$ cat config.mk
export PLATFORM = ihp-sg13g2
export DESIGN_NAME = ras_ckpt_stack
export DESIGN_NICKNAME = d
export VERILOG_FILES = /design/src/rtl/ras_ckpt_stack_pkg.sv /design/src/rtl/ras_ckpt_stack_lane_select.sv /design/src/rtl/ras_ckpt_stack.sv
export SDC_FILE = /design/constraint.sdc
export NUM_CORES = 2
export LEC_CHECK = 0
export BUFFER_PORTS_ARGS = -buffer_cell sg13g2_buf_1
export CORE_ASPECT_RATIO = 2
export CORE_MARGIN = 25
export CORE_UTILIZATION = 45
export DETAILED_ROUTE_END_ITERATION = 8
export PLACE_DENSITY = 0.71
export SYNTH_ARGS = -nofsm -noshare
export SYNTH_HDL_FRONTEND = slang
export SYNTH_SLANG_ARGS = --single-unit
$ cat constraint.sdc
create_clock -name clk -period 13.86 [get_ports clk]
set_clock_uncertainty 0.15 [all_clocks]
set_input_delay 0.693 -clock clk [delete_from_list [all_inputs] [get_ports clk]]
set_output_delay 0.693 -clock clk [all_outputs]
set_load 0.01 [all_outputs]
$ cat src/rtl/ras_ckpt_stack_pkg.sv
// Shared fetch-unit types for the checkpointed return address stack:
// default geometry, pointer/occupancy types, checkpoint record and replay opcodes.
package ras_ckpt_stack_pkg;

  localparam int RAS_DEPTH = 16;

  typedef logic [$clog2(RAS_DEPTH)-1:0] RAS_IndexPath;
  typedef logic [$clog2(RAS_DEPTH):0]   RAS_CountPath;

  typedef struct packed {
    RAS_IndexPath topPtr;
    logic [31:0]  topData;
    RAS_CountPath count;
  } RAS_CheckpointData;

  typedef enum logic [1:0] {
    RAS_NONE = 2'd0,
    RAS_PUSH = 2'd1,
    RAS_POP  = 2'd2
  } RAS_ReplayOp;

  typedef enum logic {
    RAS_OVF_WRAP = 1'b0,
    RAS_OVF_DROP = 1'b1
  } RAS_OverflowMode;

endpackage

$ cat src/rtl/ras_ckpt_stack_lane_select.sv
// Priority encoder picking the lowest fetch lane carrying a call or return.
// A lane flagged as both call and return is reported as a call.
module ras_lane_select #(
  parameter int FETCH_WIDTH = 2,
  parameter int SEL_W       = 1
) (
  input  logic [FETCH_WIDTH-1:0] i_valid,
  input  logic [FETCH_WIDTH-1:0] i_hit,
  input  logic [FETCH_WIDTH-1:0] i_push,
  input  logic [FETCH_WIDTH-1:0] i_pop,
  output logic [SEL_W-1:0]       o_sel,
  output logic                   o_sel_valid,
  output logic                   o_sel_push,
  output logic                   o_sel_pop
);
  import ras_ckpt_stack_pkg::*;

  logic [FETCH_WIDTH-1:0] w_cand;
  assign w_cand = i_valid & i_hit & (i_push | i_pop);

  // Scan from the top so the lowest candidate lane is the last one written.
  always_comb begin
    o_sel       = '0;
    o_sel_valid = 1'b0;
    o_sel_push  = 1'b0;
    o_sel_pop   = 1'b0;
    for (int i = FETCH_WIDTH - 1; i >= 0; i--) begin
      if (w_cand[i]) begin
        o_sel       = SEL_W'(i);
        o_sel_valid = 1'b1;
        o_sel_push  = i_push[i];
        o_sel_pop   = ~i_push[i];
      end
    end
  end

endmodule

$ cat src/rtl/ras_ckpt_stack.sv
// Checkpointed return address stack: multi-lane fetch push/pop, per-lane
// checkpoints, single-edge recovery with replay, saturating underflow counter.
module ras_ckpt_stack #(
  parameter int FETCH_WIDTH   = 2,
  parameter int RAS_DEPTH     = 16,
  parameter int PC_W          = 32,
  parameter int INSN_BYTES    = 4,
  parameter int OVERFLOW_MODE = 0,
  parameter int EVT_W         = 16
) (
  input  logic                                        clk,
  input  logic                                        rst,
  input  logic                                        stall,
  input  logic [FETCH_WIDTH-1:0]                      fetchValid,
  input  logic [FETCH_WIDTH*PC_W-1:0]                 fetchPC,
  input  logic [FETCH_WIDTH-1:0]                      btbHit,
  input  logic [FETCH_WIDTH-1:0]                      isPush,
  input  logic [FETCH_WIDTH-1:0]                      isPop,
  output logic [FETCH_WIDTH*PC_W-1:0]                 rasOut,
  output logic [FETCH_WIDTH-1:0]                      rasOutValid,
  output logic [FETCH_WIDTH*$clog2(RAS_DEPTH)-1:0]    ckptTopPtr,
  output logic [FETCH_WIDTH*PC_W-1:0]                 ckptTopData,
  output logic [FETCH_WIDTH*($clog2(RAS_DEPTH)+1)-1:0] ckptCount,
  input  logic                                        recover,
  input  logic [$clog2(RAS_DEPTH)-1:0]                recoverTopPtr,
  input  logic [PC_W-1:0]                             recoverTopData,
  input  logic [$clog2(RAS_DEPTH):0]                  recoverCount,
  input  logic [1:0]                                  recoverOp,
  input  logic [PC_W-1:0]                             recoverPC,
  output logic [EVT_W-1:0]                            underflowEvents
);
  import ras_ckpt_stack_pkg::*;

  localparam int IW = $clog2(RAS_DEPTH);
  localparam int CW = IW + 1;
  localparam int SW = (FETCH_WIDTH > 1) ? $clog2(FETCH_WIDTH) : 1;
  localparam logic [CW-1:0] FULL = CW'(RAS_DEPTH);
  localparam bit DROP_ON_FULL = (OVERFLOW_MODE == int'(RAS_OVF_DROP));

  logic [PC_W-1:0]  r_mem [RAS_DEPTH];
  logic [IW-1:0]    r_top;
  logic [CW-1:0]    r_count;
  logic [EVT_W-1:0] r_uf;

  logic [SW-1:0]   w_sel;
  logic            w_sel_valid, w_sel_push, w_sel_pop;
  logic [PC_W-1:0] w_sel_pc;

  ras_lane_select #(.FETCH_WIDTH(FETCH_WIDTH), .SEL_W(SW)) u_sel (
    .i_valid    (fetchValid),
    .i_hit      (btbHit),
    .i_push     (isPush),
    .i_pop      (isPop),
    .o_sel      (w_sel),
    .o_sel_valid(w_sel_valid),
    .o_sel_push (w_sel_push),
    .o_sel_pop  (w_sel_pop)
  );

  always_comb begin
    w_sel_pc = '0;
    for (int i = 0; i < FETCH_WIDTH; i++) begin
      if (w_sel == SW'(i)) w_sel_pc = fetchPC[i*PC_W +: PC_W];
    end
  end

  logic [IW-1:0]   w_base_top, w_top_next, w_addr0, w_addr1;
  logic [CW-1:0]   w_base_cnt, w_cnt_next;
  logic [PC_W-1:0] w_data0, w_data1, w_op_pc;
  logic            w_we0, w_we1, w_op_push, w_op_pop, w_uf_inc;

  // Recovery and fetch both reduce to "base state + one op"; recovery also restores the top.
  always_comb begin
    w_base_top = r_top;
    w_base_cnt = r_count;
    w_op_push  = 1'b0;
    w_op_pop   = 1'b0;
    w_op_pc    = w_sel_pc;
    w_we0      = 1'b0;
    w_addr0    = recoverTopPtr;
    w_data0    = recoverTopData;
    if (recover) begin
      w_base_top = recoverTopPtr;
      w_base_cnt = (recoverCount > FULL) ? FULL : recoverCount;
      w_we0      = 1'b1;
      w_op_push  = (recoverOp == RAS_PUSH);
      w_op_pop   = (recoverOp == RAS_POP);
      w_op_pc    = recoverPC;
    end else if (!stall && w_sel_valid) begin
      w_op_push  = w_sel_push;
      w_op_pop   = w_sel_pop;
    end

    w_top_next = w_base_top;
    w_cnt_next = w_base_cnt;
    w_we1      = 1'b0;
    w_addr1    = w_base_top + IW'(1);
    w_data1    = w_op_pc + PC_W'(INSN_BYTES);
    w_uf_inc   = 1'b0;
    if (w_op_push && !(DROP_ON_FULL && w_base_cnt == FULL)) begin
      w_we1      = 1'b1;
      w_top_next = w_base_top + IW'(1);
      w_cnt_next = (w_base_cnt == FULL) ? FULL : w_base_cnt + CW'(1);
    end else if (w_op_pop) begin
      if (w_base_cnt != '0) begin
        w_top_next = w_base_top - IW'(1);
        w_cnt_next = w_base_cnt - CW'(1);
      end else begin
        w_uf_inc = 1'b1;
      end
    end
  end

  always_ff @(posedge clk or posedge rst) begin
    if (rst) begin
      for (int i = 0; i < RAS_DEPTH; i++) r_mem[i] <= '0;
      r_top   <= '0;
      r_count <= '0;
      r_uf    <= '0;
    end else begin
      if (w_we0) r_mem[w_addr0] <= w_data0;
      if (w_we1) r_mem[w_addr1] <= w_data1;
      r_top   <= w_top_next;
      r_count <= w_cnt_next;
      if (w_uf_inc && r_uf != '1) r_uf <= r_uf + EVT_W'(1);
    end
  end

  generate
    for (genvar gi = 0; gi < FETCH_WIDTH; gi++) begin : g_lane
      assign rasOut[gi*PC_W +: PC_W]      = r_mem[r_top];
      assign rasOutValid[gi]              = (r_count != '0);
      assign ckptTopPtr[gi*IW +: IW]      = r_top;
      assign ckptTopData[gi*PC_W +: PC_W] = r_mem[r_top];
      assign ckptCount[gi*CW +: CW]       = r_count;
    end
  endgenerate

  assign underflowEvents = r_uf;

endmodule

$ cat ihp-sg13g2_excerpts/config.mk
# Excerpt of ihp-sg13g2/config.mk
# The design's config.mk overrides what is set with ?=.
export DONT_USE_CELLS += \
sg13g2_lgcp_1 \
sg13g2_sighold \
sg13g2_slgcp_1 \
sg13g2_dfrbp_2
export IO_PLACER_V ?= Metal2
export IO_PLACER_H ?= Metal3
export MIN_ROUTING_LAYER    ?= Metal2
export MAX_ROUTING_LAYER    ?= Metal5
$ cat ihp-sg13g2_excerpts/tech.lef
# Excerpt of ihp-sg13g2/lef/sg13g2_tech.lef
LAYER Metal2
  TYPE ROUTING ;
  DIRECTION VERTICAL ;
  PITCH 0.48 ;
  WIDTH 0.20 ;
END Metal2
LAYER Metal3
  TYPE ROUTING ;
  DIRECTION HORIZONTAL ;
  PITCH 0.42 ;
  WIDTH 0.20 ;
END Metal3
LAYER Metal4
  TYPE ROUTING ;
  DIRECTION VERTICAL ;
  PITCH 0.48 ;
  WIDTH 0.20 ;
END Metal4
LAYER Metal5
  TYPE ROUTING ;
  DIRECTION HORIZONTAL ;
  PITCH 0.42 ;
  WIDTH 0.20 ;
END Metal5
# Excerpt of ihp-sg13g2/lef/sg13g2_stdcell.lef
SITE CoreSite
  CLASS CORE ;
  SIZE 0.48 BY 3.78 ;
END CoreSite
$ cat ihp-sg13g2_excerpts/setRC.tcl
# Excerpt of ihp-sg13g2/setRC.tcl
# kohm/um and pF/um, for estimates until the routed wires are extracted.
set_layer_rc -layer Metal2 -resistance 2.53519E-03 -capacitance 1.69121E-04
set_layer_rc -layer Metal3 -resistance 1.54329E-03 -capacitance 1.82832E-04
set_layer_rc -layer Metal4 -resistance 6.31424E-04 -capacitance 1.66454E-04
set_layer_rc -layer Metal5 -resistance 6.84051E-04 -capacitance 8.57431E-05
set_wire_rc -signal -resistance 2.07259E-03 -capacitance 1.73072E-04
set_wire_rc -clock -resistance 2.48603E-03 -capacitance 1.44812E-04
$ cat ihp-sg13g2_excerpts/cells.lib
/* Excerpt of the cell library that the flow read, with its values unchanged. It holds, for a
   selection of cell families, the type with the most instances after synthesis. Some cells of the
   worst setup path after layout are included. Delay tables are given for some arcs of that path. Of
   an arc's conditions, only those that set its delay on the path are kept. The other tables are
   samples, cut to their first index points. Everything else is left out. */
/* ihp-sg13g2/lib/sg13g2_stdcell_typ_1p20V_25C.lib */
library (sg13g2_stdcell_typ_1p20V_25C) {
  delay_model : table_lookup;
  capacitive_load_unit (1,pf);
  leakage_power_unit : "1pW";
  time_unit : "1ns";
  voltage_unit : "1V";
  nom_temperature : 25;
  nom_voltage : 1.2;
  operating_conditions (sg13g2_stdcell_typ_1p20V_25C) {
    process : 1;
    temperature : 25;
    voltage : 1.2;
  }
  lu_table_template (TIMING_DELAY_7x7ds1) {
    variable_1 : input_net_transition;
    variable_2 : total_output_net_capacitance;
  }
  power_lut_template (passive_POWER_7x1ds1) {
    variable_1 : input_transition_time;
  }
  cell (sg13g2_a221oi_1) {
    area : 14.5152;
    pin (Y) {
      direction : "output";
      function : "!((A1*A2)+(B1*B2)+C1)";
      timing () {
        related_pin : "A2";
        timing_sense : negative_unate;
        timing_type : combinational;
        when : "(A1 * B1 * !B2 * !C1)";
        cell_rise (TIMING_DELAY_7x7ds1) {
          index_1 ("0.0186, 0.0966, 0.174, 0.3294, 0.6408, 1.263, 2.5074");
          index_2 ("0.001, 0.0234, 0.039, 0.0648, 0.108, 0.18, 0.3");
          values ( \
            "0.118621, 0.318279, 0.455509, 0.682144, 1.06126, 1.69295, 2.74547", \
            "0.148888, 0.349803, 0.48724, 0.714417, 1.09371, 1.72585, 2.77782", \
            "0.16945, 0.373222, 0.510878, 0.738071, 1.11769, 1.74922, 2.80309", \
            "0.200227, 0.415539, 0.554807, 0.782205, 1.16219, 1.79458, 2.84683", \
            "0.241427, 0.486626, 0.633852, 0.867223, 1.24912, 1.88153, 2.93511", \
            "0.2868, 0.592015, 0.759565, 1.01333, 1.41199, 2.05194, 3.10514", \
            "0.339234, 0.742133, 0.949066, 1.24206, 1.68704, 2.36914, 3.44898" \
          );
        }
      }
    }
    pin (A1) {
      direction : "input";
      capacitance : 0.00296655;
      rise_capacitance : 0.00294125;
      fall_capacitance : 0.00299185;
    }
    pin (A2) {
      direction : "input";
      capacitance : 0.00300247;
      rise_capacitance : 0.00305076;
      fall_capacitance : 0.00295419;
    }
    pin (B1) {
      direction : "input";
      capacitance : 0.00292453;
      rise_capacitance : 0.00291621;
      fall_capacitance : 0.00293285;
    }
    pin (B2) {
      direction : "input";
      capacitance : 0.00302059;
      rise_capacitance : 0.00308525;
      fall_capacitance : 0.00295594;
    }
    pin (C1) {
      direction : "input";
      capacitance : 0.0028559;
      rise_capacitance : 0.00293337;
      fall_capacitance : 0.00277843;
    }
  }
  cell (sg13g2_buf_1) {
    area : 7.2576;
    cell_leakage_power : 110.317;
    pin (X) {
      direction : "output";
      function : "A";
    }
    pin (A) {
      direction : "input";
      capacitance : 0.00226339;
      rise_capacitance : 0.00229273;
      fall_capacitance : 0.00223405;
    }
  }
  cell (sg13g2_dfrbpq_1) {
    area : 48.9888;
    cell_leakage_power : 510.516;
    pin (Q) {
      direction : "output";
      function : "IQ";
    }
    pin (CLK) {
      direction : "input";
      capacitance : 0.00276968;
      rise_capacitance : 0.00296935;
      fall_capacitance : 0.00253673;
      internal_power () {
        rise_power (passive_POWER_7x1ds1) {
          index_1 ("0.0186, 0.0966, 0.174");
          values ( \
            "0.0110468, 0.0106605, 0.0106869" \
          );
        }
      }
    }
    pin (D) {
      direction : "input";
      capacitance : 0.00141962;
      rise_capacitance : 0.00140953;
      fall_capacitance : 0.00142972;
    }
    pin (RESET_B) {
      direction : "input";
      capacitance : 0.00508666;
      rise_capacitance : 0.00509659;
      fall_capacitance : 0.00507838;
    }
    ff (IQ,IQN) {
      clear : "RESET_B'";
      clocked_on : "CLK";
      next_state : "D";
    }
  }
  cell (sg13g2_nand2_1) {
    area : 7.2576;
    cell_leakage_power : 81.2456;
    pin (Y) {
      direction : "output";
      function : "!(A*B)";
    }
    pin (A) {
      direction : "input";
      capacitance : 0.00288593;
      rise_capacitance : 0.00292764;
      fall_capacitance : 0.00284422;
    }
    pin (B) {
      direction : "input";
      capacitance : 0.00297812;
      rise_capacitance : 0.00309603;
      fall_capacitance : 0.0028602;
    }
  }
  cell (sg13g2_nand4_1) {
    area : 10.8864;
    pin (Y) {
      direction : "output";
      function : "!(A*B*C*D)";
      timing () {
        related_pin : "A";
        timing_sense : negative_unate;
        timing_type : combinational;
        cell_fall (TIMING_DELAY_7x7ds1) {
          index_1 ("0.0186, 0.0966, 0.174, 0.3294, 0.6408, 1.263, 2.5074");
          index_2 ("0.001, 0.0234, 0.039, 0.0648, 0.108, 0.18, 0.3");
          values ( \
            "0.0571422, 0.23621, 0.358715, 0.560983, 0.899797, 1.46363, 2.40448", \
            "0.0832838, 0.269501, 0.392465, 0.595222, 0.934148, 1.49842, 2.43911", \
            "0.101703, 0.302745, 0.426483, 0.629321, 0.968394, 1.53301, 2.47339", \
            "0.128065, 0.362824, 0.492718, 0.69756, 1.03638, 1.60097, 2.54196", \
            "0.166688, 0.458366, 0.607765, 0.829731, 1.17673, 1.74079, 2.68016", \
            "0.222943, 0.598115, 0.783269, 1.04512, 1.43144, 2.02012, 2.9652", \
            "0.306275, 0.798252, 1.03454, 1.36326, 1.83016, 2.50546, 3.51282" \
          );
        }
      }
    }
    pin (A) {
      direction : "input";
      capacitance : 0.00287103;
      rise_capacitance : 0.00290247;
      fall_capacitance : 0.00283958;
    }
    pin (B) {
      direction : "input";
      capacitance : 0.00301034;
      rise_capacitance : 0.00310698;
      fall_capacitance : 0.00291369;
    }
    pin (C) {
      direction : "input";
      capacitance : 0.00302907;
      rise_capacitance : 0.00313842;
      fall_capacitance : 0.00291972;
    }
    pin (D) {
      direction : "input";
      capacitance : 0.00299934;
      rise_capacitance : 0.00312127;
      fall_capacitance : 0.00287742;
    }
  }
}
# Word-level counts from Yosys, hierarchy flattened
# Cells that the tools add are included.
# word_totals
regBits	537
inputBits	151
out_inout_bits	164
word_cells	89
# op_classes
add_sub_neg	6
order_cmp	6
n_eq_ne	4
mux	39
bitwise_logic	8
reduce_logical	7
# ops
operator	count
$bwmux W512	2
$mux W512	2
$demux W32 S4	2
$mux W32	6
$bmux W32 S4	1
$add A32 B3 Y32 const B	1
$mux W5	6
$add A16 B1 Y16 const B	1
$mux W1	16
$mux W4	4
$ne A16 B16 Y1 const B	1
$ge A5 B5 Y1 const B	3
$not A4 Y5	3
$lt A5 B1 Y1 const B	2
$reduce_bool A5 Y1	2
$add A5 B1 Y5 const B	1
$eq A5 B5 Y1 const B	1
$gt A5 B5 Y1 const B	1
$sub A5 B1 Y5 const B	1
$add A4 B1 Y4 const B	1
$and A2 B2 Y2	2
$logic_and A1 B1 Y1	4
$sub A4 B1 Y4 const B	1
$eq A2 B1 Y1 const B	1
other kinds (4)	5

# Longest topological paths before layout
# logic_depth
word_depth	10
mapped_depth	16
ltp_nobuf	8

# Hierarchy
# A second synthesis with hierarchy kept.
# unflattened
hier_cells	3161
area_unflattened_um2	58199.9
# modules_own_cells
module	instances	cells_each	area_each_um2	seq_area_each_um2
ras_ckpt_stack	1	3149	58089.3	26307.0
ras_lane_select	1	12	110.6	0.0

# Least setup slack after synthesis
# No wires, ideal clock.
# synth_path
kind	input to register
startpoint	in btbHit[0]
endpoint	reg r_mem[308] in the netlist's numbering
setup_ps	126
t_arrival_ps	2399
t_required_ps	13584
path_slack_ps	11186
cell_stages	15
path_buffers	7
cell_sequence	and2_1 buf_8 a221oi_1 buf_8 buf_16 mux2_1 a221oi_1 nand4_1 buf_2 buf_8 or3_1 buf_2 buf_8 nor3_1 nor4_2
# synth_via
elab_chain_len	8
word_cells_on_any_way	14
cone_classes	add/sub (1); mux (10); bitwise (2); reduce/logical (1)
# synth_rtl
element	line_no	rtl
from (decl)	ras_ckpt_stack.sv:16	input logic [FETCH_WIDTH-1:0] btbHit,
$and A2 B2 Y2 (*) (2 in a row)	ras_ckpt_stack_lane_select.sv:19	assign w_cand = i_valid & i_hit & (i_push | i_pop);
$mux W1	ras_ckpt_stack_lane_select.sv:28	if (w_cand[i]) begin
$mux W32 or $logic_and A1 B1 Y1 (tied branches)	ras_ckpt_stack.sv:63, ras_ckpt_stack.sv:89	
$mux W32 or $mux W1 (tied branches)	ras_ckpt_stack.sv:82, ras_ckpt_stack.sv:89	
$add A32 B3 Y32 or $mux W1 (tied branches)	ras_ckpt_stack.sv:98, ras_ckpt_stack.sv:82	
$bwmux W512 or $mux W1 (tied branches)	ras_ckpt_stack.sv:122, ras_ckpt_stack.sv:100	
$mux W512 (*)	ras_ckpt_stack.sv:122	if (w_we1) r_mem[w_addr1] <= w_data1;
to (signal, indexed assignment)	ras_ckpt_stack.sv:121	if (w_we0) r_mem[w_addr0] <= w_data0;
to (signal, indexed assignment)	ras_ckpt_stack.sv:122	
to (decl)	ras_ckpt_stack.sv:40	logic [PC_W-1:0] r_mem [RAS_DEPTH];
# Every way passes the cells marked *; elsewhere a longest branch is shown, timed or not.
# A chain may end at the register's enable or synchronous reset.

# Final worst setup path
# layout_path
startpoint	in isPush[0]
endpoint	reg r_mem[374] in the netlist's numbering
# layout_via
elab_chain_len	8
word_cells_on_any_way	14
cone_classes	add/sub (1); mux (10); bitwise (2); reduce/logical (1)
# layout_rtl
element	line_no	rtl
from (decl)	ras_ckpt_stack.sv:17	input logic [FETCH_WIDTH-1:0] isPush,
$or A2 B2 Y2	ras_ckpt_stack_lane_select.sv:19	
$and A2 B2 Y2	ras_ckpt_stack_lane_select.sv:19	
$mux W1	ras_ckpt_stack_lane_select.sv:28	
$mux W32 or $logic_and A1 B1 Y1 (tied branches)	ras_ckpt_stack.sv:63, ras_ckpt_stack.sv:89	
$mux W32 or $mux W1 (tied branches)	ras_ckpt_stack.sv:82, ras_ckpt_stack.sv:89	
$add A32 B3 Y32 or $mux W1 (tied branches)	ras_ckpt_stack.sv:98, ras_ckpt_stack.sv:82	
$bwmux W512 or $mux W1 (tied branches)	ras_ckpt_stack.sv:122, ras_ckpt_stack.sv:100	
$mux W512 (*)	ras_ckpt_stack.sv:122	
# Marked as above.

# Use of the excerpt's cells after synthesis
# synth_cells_by_type
lib_cell	count	total_area_um2
dfrbpq_1	537	26307.0
nand2_1	450	3265.9
buf_1	422	3062.7
a221oi_1	99	1437.0
nand4_1	18	196.0
other types (32)	2420	31840.7
total	3946	66109.3

# Slew, load and delay along the final worst setup path
# Loads are pin plus wire capacitance. Wire resistance can move a delay away from a plain table lookup.
# layout_path_start
kind	input to register
input_arrival_ns	0.6930
# layout_path_arcs
lib_cell	arc	edge_in_out	input_wire_delay_ns	input_transition_ns	output_load_pF	arc_delay_ns
buf_1	A->X	fall->fall	0.0001	0.0001	0.0109	0.0690
or2_1	A->X	fall->fall	0.0001	0.0418	0.0087	0.1237
a221oi_1	B2->Y	fall->rise	0.0001	0.0432	0.0493	0.5438
buf_1	A->X	rise->rise	0.0012	0.6580	0.0451	0.3104
buf_1	A->X	rise->rise	0.0007	0.1909	0.0553	0.2626
mux2_1	S->X	rise->fall	0.0003	0.2296	0.0135	0.2408
a221oi_1	A2->Y	fall->rise	0.0002	0.0644	0.0100	0.2172
nand4_1	A->Y	rise->fall	0.0001	0.1873	0.0639	0.6251
nor3_2	C->Y	fall->rise	0.0040	0.7182	0.0565	0.5377
buf_1	A->X	rise->rise	0.0005	0.4748	0.0309	0.2450
buf_1	A->X	rise->rise	0.0002	0.1342	0.0425	0.2125
buf_1	A->X	rise->rise	0.0009	0.1784	0.0311	0.1930
buf_1	A->X	rise->rise	0.0005	0.1332	0.0510	0.2357
mux2_1	S->X	rise->fall	0.0011	0.2125	0.0052	0.2131
nor2_1	B->Y	fall->rise	0.0001	0.0409	0.0062	0.0737
# layout_capture
t_arrival_ns	4.8064
t_required_ns	13.9074
path_slack_ns	9.1010

==> results.py <==
metrics = {
    "die": {
        "fp.dieArea_um2": 190100,
        "core_um2": 146100,
        "start_util_pct": 45.26,
        "well_tap_count": 0,
        "die_w_um": 321.0,
        "num_io_pins": 315,
        "row_count": 143,
        "die_h_um": 592.1,
    },
    "global_route": {
        "grt_pass1_wl_mm": 256.9,
        "grt_max_degree": 17,
        "grt_pass1_vias": 31680,
        "groute.usage.overall_pct": 11.86,
        "antenna_found_initial": 0,
        "gr-total-overflow": 0,
    },
    "min_path": {
        "hold_class": "reg2reg",
    },
    "route": {
        "firstDrtPassIters": 7,
        "initialDrtViolationCount": 3294,
        "drcViolationCount": 0,
        "avgRoutedWirePerCell_um": 41.15,
        "drt_wl_total_mm": 179.6,
        "vias": 33310,
        "drt-vias-per-instance": 7.633,
        "ant_nets": 0,
    },
    "setup_path": {
        "cp_top_family": "buffers and inverters",
        "cp_max_fo": 8,
        "r2r_cells": 8,
        "cp-endpoint": "r_mem[374]",
        "crit_top_cell": "buf_1",
        "path_buf_inv": 7,
        "worstPathArrival_ns": 4.81,
        "startpoint": "isPush[0]",
        "cp_slowest_cell": "nand4_1",
        "cp.depth": 15,
        "worst_setup_path_end_kind": "flop",
        "critPathMaxStageDelay_ns": 0.63,
        "critPathLaunchType": "primary input",
        "rr_endpoint": "r_mem[190]",
        "critPathKind": "in2reg",
        "cp.required_ns": 13.91,
        "crit_chain": "buf_1, or2_1, a221oi_1, buf_1, buf_1, mux2_1, a221oi_1, nand4_1, nor3_2, buf_1, buf_1, buf_1, buf_1, mux2_1, nor2_1",
        "r2r_start": "r_top[3]",
        "r2r_setup_slack_ns": 10.94,
    },
    "clocking": {
        "htreeDepth": 4,
        "cts_setup_buffers": 0,
        "cts_max_path_buffers": 3,
        "ctsResizeCount": 0,
        "cts_hold_buf": 0,
        "cts_root_buffer": "buf_16",
        "clock_latency_ns": 0.33,
        "clkSinkCount": 537,
        "tritoncts.num_buffers": 85,
        "cts_tree": "done",
        "clk_pin_slew_ns": 0.03,
    },
    "sta": {
        "maxSlewViolCount": 0,
        "layout_setup_ws_ns": 9.101,
        "max_freq_mhz": 210.1,
        "rsz0062_at_grt": "false",
        "final_hold_viol_count": 0,
        "final.min_clock_period_ns": 4.759,
        "tightest_slew_ns": 1.059,
        "drv_fanout": 1,
        "fin_crit_sh_pct": 34.34,
        "max-slew-margin-rel_pct": 57.75,
        "setup_viol": 0,
        "tns_ns": 0,
    },
    "logic_synthesis": {
        "synth.cell_area_um2": 66110,
        "post_synth_num_cell_types": 37,
        "synth_top_area_share_pct": 39.79,
        "synth_area_per_cell_um2": 16.75,
        "syn-num-nets": 4097,
        "ys_seq_area_share_pct": 39.79,
        "synth_warnings": 1,
        "synth-main-ff-cell": "dfrbpq_1",
        "yosysTopAreaCell": "dfrbpq_1",
        "synth_most_common_cell": "dfrbpq_1",
        "syn_inst": 3946,
        "synth.area.top_cells": "dfrbpq_1 (40%), mux4_1 (9.2%), mux2_1 (9.1%), nand2_1 (4.9%), o21ai_1 (4.8%)",
        "ys_ff_latch": 537,
        "yosys-top-cells-count": "dfrbpq_1 (537), nand2_1 (450), buf_1 (422)",
    },
    "placement": {
        "post-place-ws_ns": 8.842,
        "dp_hpwl_mm": 136.5,
        "placed_area_um2": 66720,
        "gp_congestion": 0.5875,
        "io_buffer_count": 314,
    },
    "finish": {
        "diodes": 0,
        "final_area_um2": 71170,
        "drive_gt1_share_pct": 4.079,
        "seq_area_um2": 26310,
        "syn_to_final_growth_pct": 7.654,
        "layout.nets": 4503,
        "multi_input_area_um2": 33010,
        "n_fill_cell": 8223,
    },
    "status": {
        "outcome": "finished, violations left",
        "violations": "fanout limit",
    },
    "flow_run": {
        "cap_violations": 0,
    },
    "power": {
        "power_density_nw_per_um2": 87.42,
        "vdd_drop_max_mv": 3.064,
        "p_leak_uw": 5.132,
    },
}
[area by class of cell]
cell class	count	area share, %
inverters	44	0.3442
repair buffers	986	10.05
clock buffers	98	6.246
clock inverters	1	0.007648
multi-input cells	2698	46.39
flip-flops and latches	537	36.96
[sequential cells by signal (all words and copies together), names as in the netlist]
| signal | flops |
|---|---|
| r_count | 5 |
| r_mem | 512 |
| underflowEvents | 16 |
| r_top | 4 |
[where the power goes]
group / switching (uW) / internal, uW
clock network: 514 / 1030
registers: 204 / 2840
logic: 803 / 826
[routing by layer]
layer	vias to the layer above	wire (um)	global-route usage, %
Metal5	-	667	0.09385
Metal4	63	15080	1.001
Metal3	1860	84130	19.71
Metal2	16170	79720	27.38
Metal1	15220	-	-
[logic make-up (layout without fill, tap and decap cells)]
group           count (synthesis)  count (layout)  synth area share (%)
simple gates                 1418            1418                 19.39
mux                           491             491                 18.31
compound gates                751             751                 11.40
xor+xnor                       38              38                0.8343
flops                         537             537                 39.79
buf+inv                       711            1129                 10.27
[through the flow]
step | cells | total power (uW) | hold slack (ns) | util [%]
final | 4364 | 6222 | 0.1420 | 48.72
after global routing | 4364 | 6419 | 0.1566 | 48.72
after CTS | 4364 | 6187 | 0.1387 | 48.72
after floorplan | 3946 | 4323 | 0.1159 | -
after detailed placement | 4265 | 4656 | 0.1320 | 45.68
after global placement | 4265 | 4604 | 0.1275 | 45.68
[worst min-delay path by stage]
stage / end / slack (ns) / cells past startpoint / from
after floorplan: r_mem[64] / 0.12 / 2 / r_mem[64]
after global placement: underflowEvents[13] / 0.13 / 1 / underflowEvents[13]
after detailed placement: underflowEvents[12] / 0.13 / 1 / underflowEvents[12]
after CTS: underflowEvents[12] / 0.14 / 1 / underflowEvents[12]
after global routing: underflowEvents[2] / 0.16 / 1 / underflowEvents[2]
final: underflowEvents[2] / 0.14 / 1 / underflowEvents[2]
[layout by cell type (no fill, tap or decap), types with 42 or more instances in the layout]
cell,count
buf_16,98
and3_1,42
a21oi_1,229
and2_1,139
mux2_1,331
mux4_1,160
a22oi_1,53
dfrbpq_1,537
nand2_1,450
nor2b_1,75
inv_1,44
nand3_1,68
buf_1,986
nor3_1,229
nor2_1,230
and4_1,46
o21ai_1,350
a221oi_1,99
Note: power is estimated with default switching activity, not from simulation.
